[config.mk]
export PLATFORM = ihp-sg13g2
export DESIGN_NAME = fetch_redirect_unit
export DESIGN_NICKNAME = d
export VERILOG_FILES = /design/src/rtl/fetch_redirect_unit.sv
export SDC_FILE = /design/constraint.sdc
export NUM_CORES = 1
export LEC_CHECK = 0
export ABC_AREA = 1
export BUFFER_PORTS_ARGS = -buffer_cell sg13g2_buf_2
export CAP_MARGIN = 20
export CORE_MARGIN = 17
export CORE_UTILIZATION = 43
export CTS_BUF_LIST = sg13g2_buf_8
export CTS_CLUSTER_SIZE = 8
export DETAILED_ROUTE_END_ITERATION = 8
export GPL_TIMING_DRIVEN = 0
export PLACE_DENSITY = 0.66
export SLEW_MARGIN = 0
export SYNTH_ARGS = -nofsm -noshare
export SYNTH_HDL_FRONTEND = slang
export SYNTH_SLANG_ARGS = --single-unit
[constraint.sdc]
create_clock -name clk -period 2.5 [get_ports clk]
set_input_delay 0.5 -clock clk [delete_from_list [all_inputs] [get_ports clk]]
set_output_delay 0.5 -clock clk [all_outputs]
set_load 0.05 [all_outputs]
[src/rtl/fetch_redirect_unit.sv]
// IF-stage PC sequencer: +4 fetch, redirect on a taken ID branch, stall hold, halt/resume.
// Optional macro BRANCH_DELAY_SLOT_EN: the IF instruction becomes a delay slot, so no IF/ID flush.
module fetch_redirect_unit #(
  parameter int                ADDR_W   = 32,
  parameter logic [ADDR_W-1:0] RESET_PC = '0,
  parameter int                CNT_W    = 16
) (
  input  logic              clk,
  input  logic              rst_n,
  input  logic              stall_if,
  input  logic              branch_valid,
  input  logic              branch_taken,
  input  logic [31:0]       branch_offset,
  input  logic [ADDR_W-1:0] id_pc,
  input  logic              halt_req,
  input  logic              resume,
  output logic [ADDR_W-1:0] pc_out,
  output logic              pc_valid,
  output logic              flush_ifid,
  output logic [CNT_W-1:0]  redirect_count,
  output logic              state_out
);

  localparam logic [0:0] RUN    = 1'b0;
  localparam logic [0:0] HALTED = 1'b1;

  logic [0:0]        state;
  logic [ADDR_W-1:0] pc;
  logic [CNT_W-1:0]  cnt;
  logic              take;
  logic [ADDR_W-1:0] byte_off;
  logic [ADDR_W-1:0] target;

  // A stalled ID re-presents its branch next cycle, so it must not redirect now.
  assign take     = branch_valid & branch_taken & ~stall_if & (state == RUN);
  assign byte_off = ADDR_W'($signed({branch_offset, 2'b00}));
  assign target   = id_pc + ADDR_W'(4) + byte_off;

  always_ff @(posedge clk or negedge rst_n) begin
    if (!rst_n) begin
      state <= RUN;
      pc    <= RESET_PC;
      cnt   <= '0;
    end else begin
      case (state)
        RUN: begin
          if (take) begin
            pc <= target;
            if (!(&cnt)) cnt <= cnt + CNT_W'(1);
          end else if (!stall_if) begin
            pc <= pc + ADDR_W'(4);
          end
          if (halt_req) state <= HALTED;
        end
        default: begin
          // Halt wins over a simultaneous resume.
          if (resume && !halt_req) state <= RUN;
        end
      endcase
    end
  end

`ifdef BRANCH_DELAY_SLOT_EN
  assign flush_ifid = 1'b0;
`else
  assign flush_ifid = take & rst_n;
`endif

  assign pc_out         = pc;
  assign pc_valid       = (state == RUN);
  assign redirect_count = cnt;
  assign state_out      = state;

endmodule

==> impl_results.md, run 1 <==
- Status: complete, but fails checks
- Failing checks: negative setup slack
- Total grt overflow: 0
- Worst R2R End: pc_out[31]$_DFFE_PN0P_
- Drt drc: 0
- Reg power frac: 0.429
- Slew HR: 0.900
- PnR worst setup slack: -329 ps
- Maximum vdd drop: approximately 0.0052 V
- Crit Reg-Reg Startpoint: pc_out[2]$_DFFE_PN0P_
- Ports: 122
- Overall power: 3.37 mW
- Drt first pass iters: 5
- Clk slew on worst S/H paths: about 30 ps
- First-pass GRT wire length: 32,000 um
- Via count: 5,196
- Initial antenna violation count: 0
- Largest net degree at the start of global routing: 9
- Setup TNS: -1100 ps
- Synthesized area per cell: roughly 12 um2
- Post-synth cell types: 30
- Slew Viols, Final: 0
- Startpoint Class: flip-flop
- Primary FF master, synth: dfrbpq_1
- Critical path data required time: roughly 2000 ps
- Min-Delay Path Class: reg -> reg
- Starting density of the core: 0.440
- Final setup vio count: 9
- Net Count, Synth: 675
- Register bit total from synthesis: 49
- Nets@finish: 1,020
- Final Hold Fails: 0
- Die width: 165 um
- Pwr per Cell Area: approximately 320 nW/um2
- FILL cells: 909
- Core area: 16,800 um2
- Final cycle utilization of the critical path: 1.13
- Hold Buf Count CTS: 0
- H-tree depth: 3
- IO buf count: approximately 120
- CTS Buffer Depth: 2
- Diodes inserted: 0
- Die Ht: 165 um
- Worst r2r path cells: 32
- Via density: 5.45
- Pre-CTS WS: -523 ps
- Setup Skew: 2.01 ps
- End point of the critical path: pc_out[2]
- Clock root buffer: buf_8
- Crit path time final: 2830 ps
- Max-fanout violation count: 0
- P_int: 2.13 mW
- Final ANT Viol Nets: 0
- FMAX: 353 MHz
- P&R area growth vs syn: 44.8%
- Setup crit start: pc_out[2]$_DFFE_PN0P_
- FF+latch area: about 2400 um2
- Multi-input logic area: 4420 um2
- Crit path DAT: 2330 ps
- Cell Area, Synth: 7380 um2
- Critical setup path kind: reg -> out
- GPL Wtd Cong: a little under 0.5
- Final design utilization: 0.637
- P_sw: approximately 1.2 mW
- Largest fanout on the critical path: 2
- CTS Sinks: about 50
- Clock Power Share: 0.144
- 1st-iter DRT viols: 315
- CTS Buf Count: 9
- Cells after synthesis: 604
- Area of the die: 27,200 um2
- Dpl hpwl: 13,100 um
- Sequential fraction of the synthesis area: 0.325
- Flop-to-flop setup slack: -80 ps
- Max Cap Violations: 0
- Pleak: 452 nW
- Unrepaired setup endpoints after global routing: true
- Vias in the first global route: 5,168
- Avg WL per Cell: between 20 and 25 um
- Sw Share: 0.369
- Ys Warns: 1
- WL final: 20,300 um
- CTS tree: built
- Comb pwr share: 0.427
- # Taps: 0
- Layout cell share with drive strength beyond 1: 0.262
- Skew-Pair Late Insertion Delay: around 170 ps
- Slew @ Worst Pin: 250 ps
- Rows: 34
- Hold WS: 287 ps
- CP Capture Type: output port
- Overall routing resource usage: 0.102
-- layer usage --
layer / vias to the layer above / track usage / routed length [um]
Metal5: - / 0 / 10
Metal4: 2 / 0.0134 / 1090
Metal3: 178 / 0.137 / 7630
Metal2: 2311 / 0.275 / 11600
Metal1: 2705 / - / -
-- what timing repair did --
item,CTS,global route
setup endpoints to repair,9,22
resized for setup,38,42
hold endpoints to repair,0,0
pin swaps,30,34
gates cloned,0,0
setup buffers,209,55
-- stage by stage --
stage	std cells	area, um2
after floorplan	604	7410
after global placement	723	8490
after detailed placement	744	8650
after CTS	964	10600
after global routing	954	10700
final	954	10700
-- logic make-up (layout without fill, tap and decap cells) --
group / count (synthesis) / after routing / synth area share
xor gates and xnor gates: 52 / 52 / 0.102
AOI/OAI and AO/OA: 160 / 160 / 0.206
and+or+nand+nor: 228 / 228 / 0.259
DFF: 49 / 49 / 0.325
muxes: 2 / 2 / 0.00491
buffers and inverters: 113 / 463 / 0.103
-- how the worst min path moves through the flow --
stage | startpoint | to | slack, ps | depth (start not counted)
floorplan | pc_out[4]$_DFFE_PN0P_ | pc_out[4]$_DFFE_PN0P_ | 370 | 2
global placement | redirect_count[4]$_DFFE_PN0P_ | redirect_count[4]$_DFFE_PN0P_ | 280 | 1
detailed placement | redirect_count[6]$_DFFE_PN0P_ | redirect_count[6]$_DFFE_PN0P_ | 280 | 1
CTS | redirect_count[6]$_DFFE_PN0P_ | redirect_count[6]$_DFFE_PN0P_ | 290 | 1
global route | redirect_count[6]$_DFFE_PN0P_ | redirect_count[6]$_DFFE_PN0P_ | 310 | 1
finish | redirect_count[6]$_DFFE_PN0P_ | redirect_count[6]$_DFFE_PN0P_ | 290 | 1
-- synth_stat cells, types with 9 or more instances --
library cell,count,area (um2)
buf_1,9,65.3
inv_4,9,98.0
inv_1,89,484
nand2_2,15,163
xnor2_1,22,319
dfrbpq_1,49,2400
nand2_1,82,595
o21ai_1,40,363
nor2_2,14,152
a22oi_1,24,260
nor2_1,46,334
nor2b_1,17,154
a21oi_1,90,816
xor2_1,30,435
nand3_1,30,272
-- flip-flops by register name, summed over array words and instances (netlist names) --
name            flops
redirect_count     16
state_out           1
pc_out             32
-- placed cells by master, fill, tap and decap left out, drive strengths merged, types with 2 or more instances in the layout --
master / synthesis / routed
buf: 12 / 355
inv: 101 / 108
nand2: 97 / 97
a21oi: 92 / 92
nor2: 60 / 60
dfrbpq: 49 / 49
o21ai: 40 / 40
xor2: 30 / 30
nand3: 30 / 30
a22oi: 24 / 24
xnor2: 22 / 22
nor2b: 17 / 17
nor3: 9 / 9
and2: 8 / 8
a21o: 3 / 3
nand2b: 3 / 3
nand4: 2 / 2
mux2: 2 / 2
-- layout make-up --
type	count	share of cell area
clock buffers	9	0.0199
flip-flops and latches	49	0.225
clock inverters	7	0.00356
plain buffers	12	0.0129
repair buffers	334	0.266
inverters	101	0.0590
multi-input cells	442	0.413
-- power groups by stage --
stage,combinational (mW),clock (mW),sequential (mW)
5_1_grt,1.56,0.520,1.47
3_3_place_gp,1.11,0,1.44
3_5_place_dp,1.14,0,1.45
6_report,1.44,0.485,1.45
2_1_floorplan,0.451,0,1.80
4_1_cts,1.36,0.493,1.44
-- critical path: stages, from the launching register on --
cell and delay (ps):
dfrbpq_2 190, buf_1 80, buf_1 70, buf_1 60
buf_1 60, buf_1 60, buf_1 60, buf_1 60
buf_1 60, buf_1 70, buf_1 60, buf_1 80
buf_1 80, buf_1 90, buf_1 80, buf_1 70
buf_1 80, buf_1 70, buf_1 80, buf_1 90
buf_1 90, buf_1 90, buf_1 80, buf_1 60
buf_1 80, buf_2 100, buf_8 90
No activity file was read; power rests on OpenSTA's default activity.
==> run 2: changes to the inputs <==
--- a/config.mk
+++ b/config.mk
@@ -6,15 +6,15 @@
 export NUM_CORES = 1
 export LEC_CHECK = 0
 export ABC_AREA = 1
-export BUFFER_PORTS_ARGS = -buffer_cell sg13g2_buf_2
 export CAP_MARGIN = 20
 export CORE_MARGIN = 17
 export CORE_UTILIZATION = 43
 export CTS_BUF_LIST = sg13g2_buf_8
 export CTS_CLUSTER_SIZE = 8
 export DETAILED_ROUTE_END_ITERATION = 8
+export DONT_BUFFER_PORTS = 1
 export GPL_TIMING_DRIVEN = 0
-export PLACE_DENSITY = 0.66
+export PLACE_DENSITY = 0.57
 export SLEW_MARGIN = 0
 export SYNTH_ARGS = -nofsm -noshare
 export SYNTH_HDL_FRONTEND = slang
==> run 2 against run 1 <==
Compared with the run above: the flow still finishes with violations (negative setup slack); clock skew increased by 0.76 ps; first-iteration DRC count decreased by 6.7%; sequential share of layout area increased by 3.2 points; non-clock buffer count decreased by 135; via count decreased by 11%.
==> impl_results.md, run 2 (synthesis gave the netlist of run 1 again) <==
- Status: complete, but fails checks
- Failing checks: negative setup slack
- Pleak: 510 nW
- Via count: 4,647
- PnR worst setup slack: -363 ps
- Crit path time final: 2860 ps
- H-tree depth: 3
- 1st-iter DRT viols: just under 300
- Drt first pass iters: 4
- Critical setup path kind: reg -> reg
- Final setup vio count: 10
- Crit path buf inv count: 2
- Hold Buf Count CTS: 0
- Clk slew on worst S/H paths: 30 ps
- Crit Reg-Reg Startpoint: pc_out[3]$_DFFE_PN0P_
- FILL cells: a little under 1,000
- Layout cell share with drive strength beyond 1: 0.170
- Via density: between 5 and 6
- Max Cap Violations: 0
- Nets@finish: 885
- Routed wl Metal4: 1260 um
- Clock Power Share: 0.156
- Skew-Pair Late Insertion Delay: between 150 and 200 ps
- Pre-CTS WS: -489 ps
- Area of the die: 27,200 um2
- Worst r2r path cells: 32
- Unrepaired setup endpoints after global routing: true
- Family with the most delay on the worst path: simple AND/OR/NAND/NOR gates
- Ports: 122
- Pwr per Cell Area: 331 nW/um2
- CP Capture Type: flip-flop
- Core area: 16,800 um2
- Avg WL per Cell: 22.4 um
- Flop-to-flop setup slack: -360 ps
- FMAX: between 300 and 400 MHz
- Slew @ Worst Pin: around 320 ps
- P&R area growth vs syn: 27.3%
- CP peak stage delay: ~270 ps
- Total grt overflow: 0
- Dpl hpwl: 11,700 um
- Final ANT Viol Nets: 0
- Min-Delay Path Class: reg -> reg
- Most common cell after layout, fill and taps aside: buf_1
- Maximum vdd drop: 0.0107 V
- Die width: 165 um
- Setup crit start: pc_out[3]$_DFFE_PN0P_
- Diodes inserted: 0
- Final Hold Fails: 0
- Clock root buffer: buf_8
- CTS Sinks: 49
- Wl on Metal2: 9550 um
- Most frequent cells in the layout: 191 x buf_1, 91 x inv_1, 66 x a21oi_1
- Drt drc: 0
- Startpoint Class: flip-flop
- WL final: 18,300 um
- Vias in the first global route: 4,873
- Die Ht: 165 um
- Crit. path cell count: 32
- Final design utilization: 0.560
- Initial antenna violation count: 0
- Largest net degree at the start of global routing: 51
- Critical path data required time: 2560 ps
- P_int: 1.96 mW
- Slew HR: 0.871
- FF+latch area: 2410 um2
- First-pass GRT wire length: 30,400 um
- Starting density of the core: 0.440
- Slew Viols, Final: 0
- CTS Buffer Depth: 2
- CP max stage cell: dfrbpq_2
- IO buf count: 0
- Setup TNS: -2480 ps
- Sw Share: 0.370
- Reg power frac: 0.594
- P_sw: approximately 1.2 mW
- CTS Buf Count: 9
- Comb pwr share: 0.250
- Rows: 34
- Multi-input logic area: 4470 um2
- Largest fanout on the critical path: 3
- Fin area: around 9400 um2
- Crit path DAT: 2920 ps
- Worst R2R End: pc_out[31]$_DFFE_PN0P_
- Max-fanout violation count: 0
- CTS tree: built
- Overall routing resource usage: 0.0971
- # Taps: 0
- Worst hold path depth: 1
- Setup Skew: 2.78 ps
- Final cycle utilization of the critical path: 1.15
- Placement Cell Area: 7510 um2
- Detail Route Metal3 WL: 7520 um
- GPL Wtd Cong: 0.495
- Max FFs per register: 32
- End point of the critical path: pc_out[31]$_DFFE_PN0P_
[run 2: power groups by stage]
stage	sequential [mW]	clock, mW	combinational [mW]
after floorplan	1.80	0	0.451
after global placement	1.86	0	0.507
after detailed placement	1.87	0	0.526
after CTS	1.86	0.500	0.709
after global routing	1.88	0.535	0.877
final	1.85	0.487	0.777
[run 2: worst min path at each step]
| stage | from | endpoint | slack (ps) |
|---|---|---|---|
| 2_1_floorplan | pc_out[4]$_DFFE_PN0P_ | pc_out[4]$_DFFE_PN0P_ | 370 |
| 4_1_cts | redirect_count[0]$_DFFE_PN0P_ | redirect_count[0]$_DFFE_PN0P_ | 370 |
| 3_5_place_dp | pc_out[4]$_DFFE_PN0P_ | pc_out[4]$_DFFE_PN0P_ | 380 |
| 6_report | redirect_count[0]$_DFFE_PN0P_ | redirect_count[0]$_DFFE_PN0P_ | 370 |
| 3_3_place_gp | pc_out[4]$_DFFE_PN0P_ | pc_out[4]$_DFFE_PN0P_ | 380 |
| 5_1_grt | redirect_count[0]$_DFFE_PN0P_ | redirect_count[0]$_DFFE_PN0P_ | 380 |
[run 2: cell type report]
| class | instances | share of cell area |
|---|---|---|
| buffer | 12 | 0.0147 |
| multi-input combinational | 442 | 0.475 |
| timing repair buffer | 199 | 0.159 |
| sequential | 49 | 0.257 |
| inverter | 101 | 0.0676 |
| clock inverter | 7 | 0.00405 |
| clock buffer | 9 | 0.0226 |
[run 2: timing repair]
item,in CTS,in global routing
pin swaps,20,42
endpoints found under the setup margin,8,31
gates resized for setup,19,56
setup buffers,233,57
[run 2: routing by layer]
layer / up-vias / GRT usage / part of all wire
Metal3: 164 / 0.137 / 0.41
Metal1: 2426 / - / -
Metal2: 2057 / 0.252 / 0.52
Metal5: - / 0 / 0
Metal4: 0 / 0.0145 / 0.069
[run 2: worst register-to-register path: cells and delay by family (launching register included)]
kind | cells | stage delay [ps]
and+or+nand+nor | 27 | 2140
DFF | 1 | 270
AOI/OAI and AO/OA | 3 | 220
buffers and inverters | 2 | 120
[run 2: metrics by stage]
stage	total power [mW]	hold WS, ps	instances
floorplan	2.25	369	604
global placement	2.37	381	604
detailed placement	2.39	384	617
CTS	3.07	374	866
global route	3.29	382	819
finish	3.12	374	819
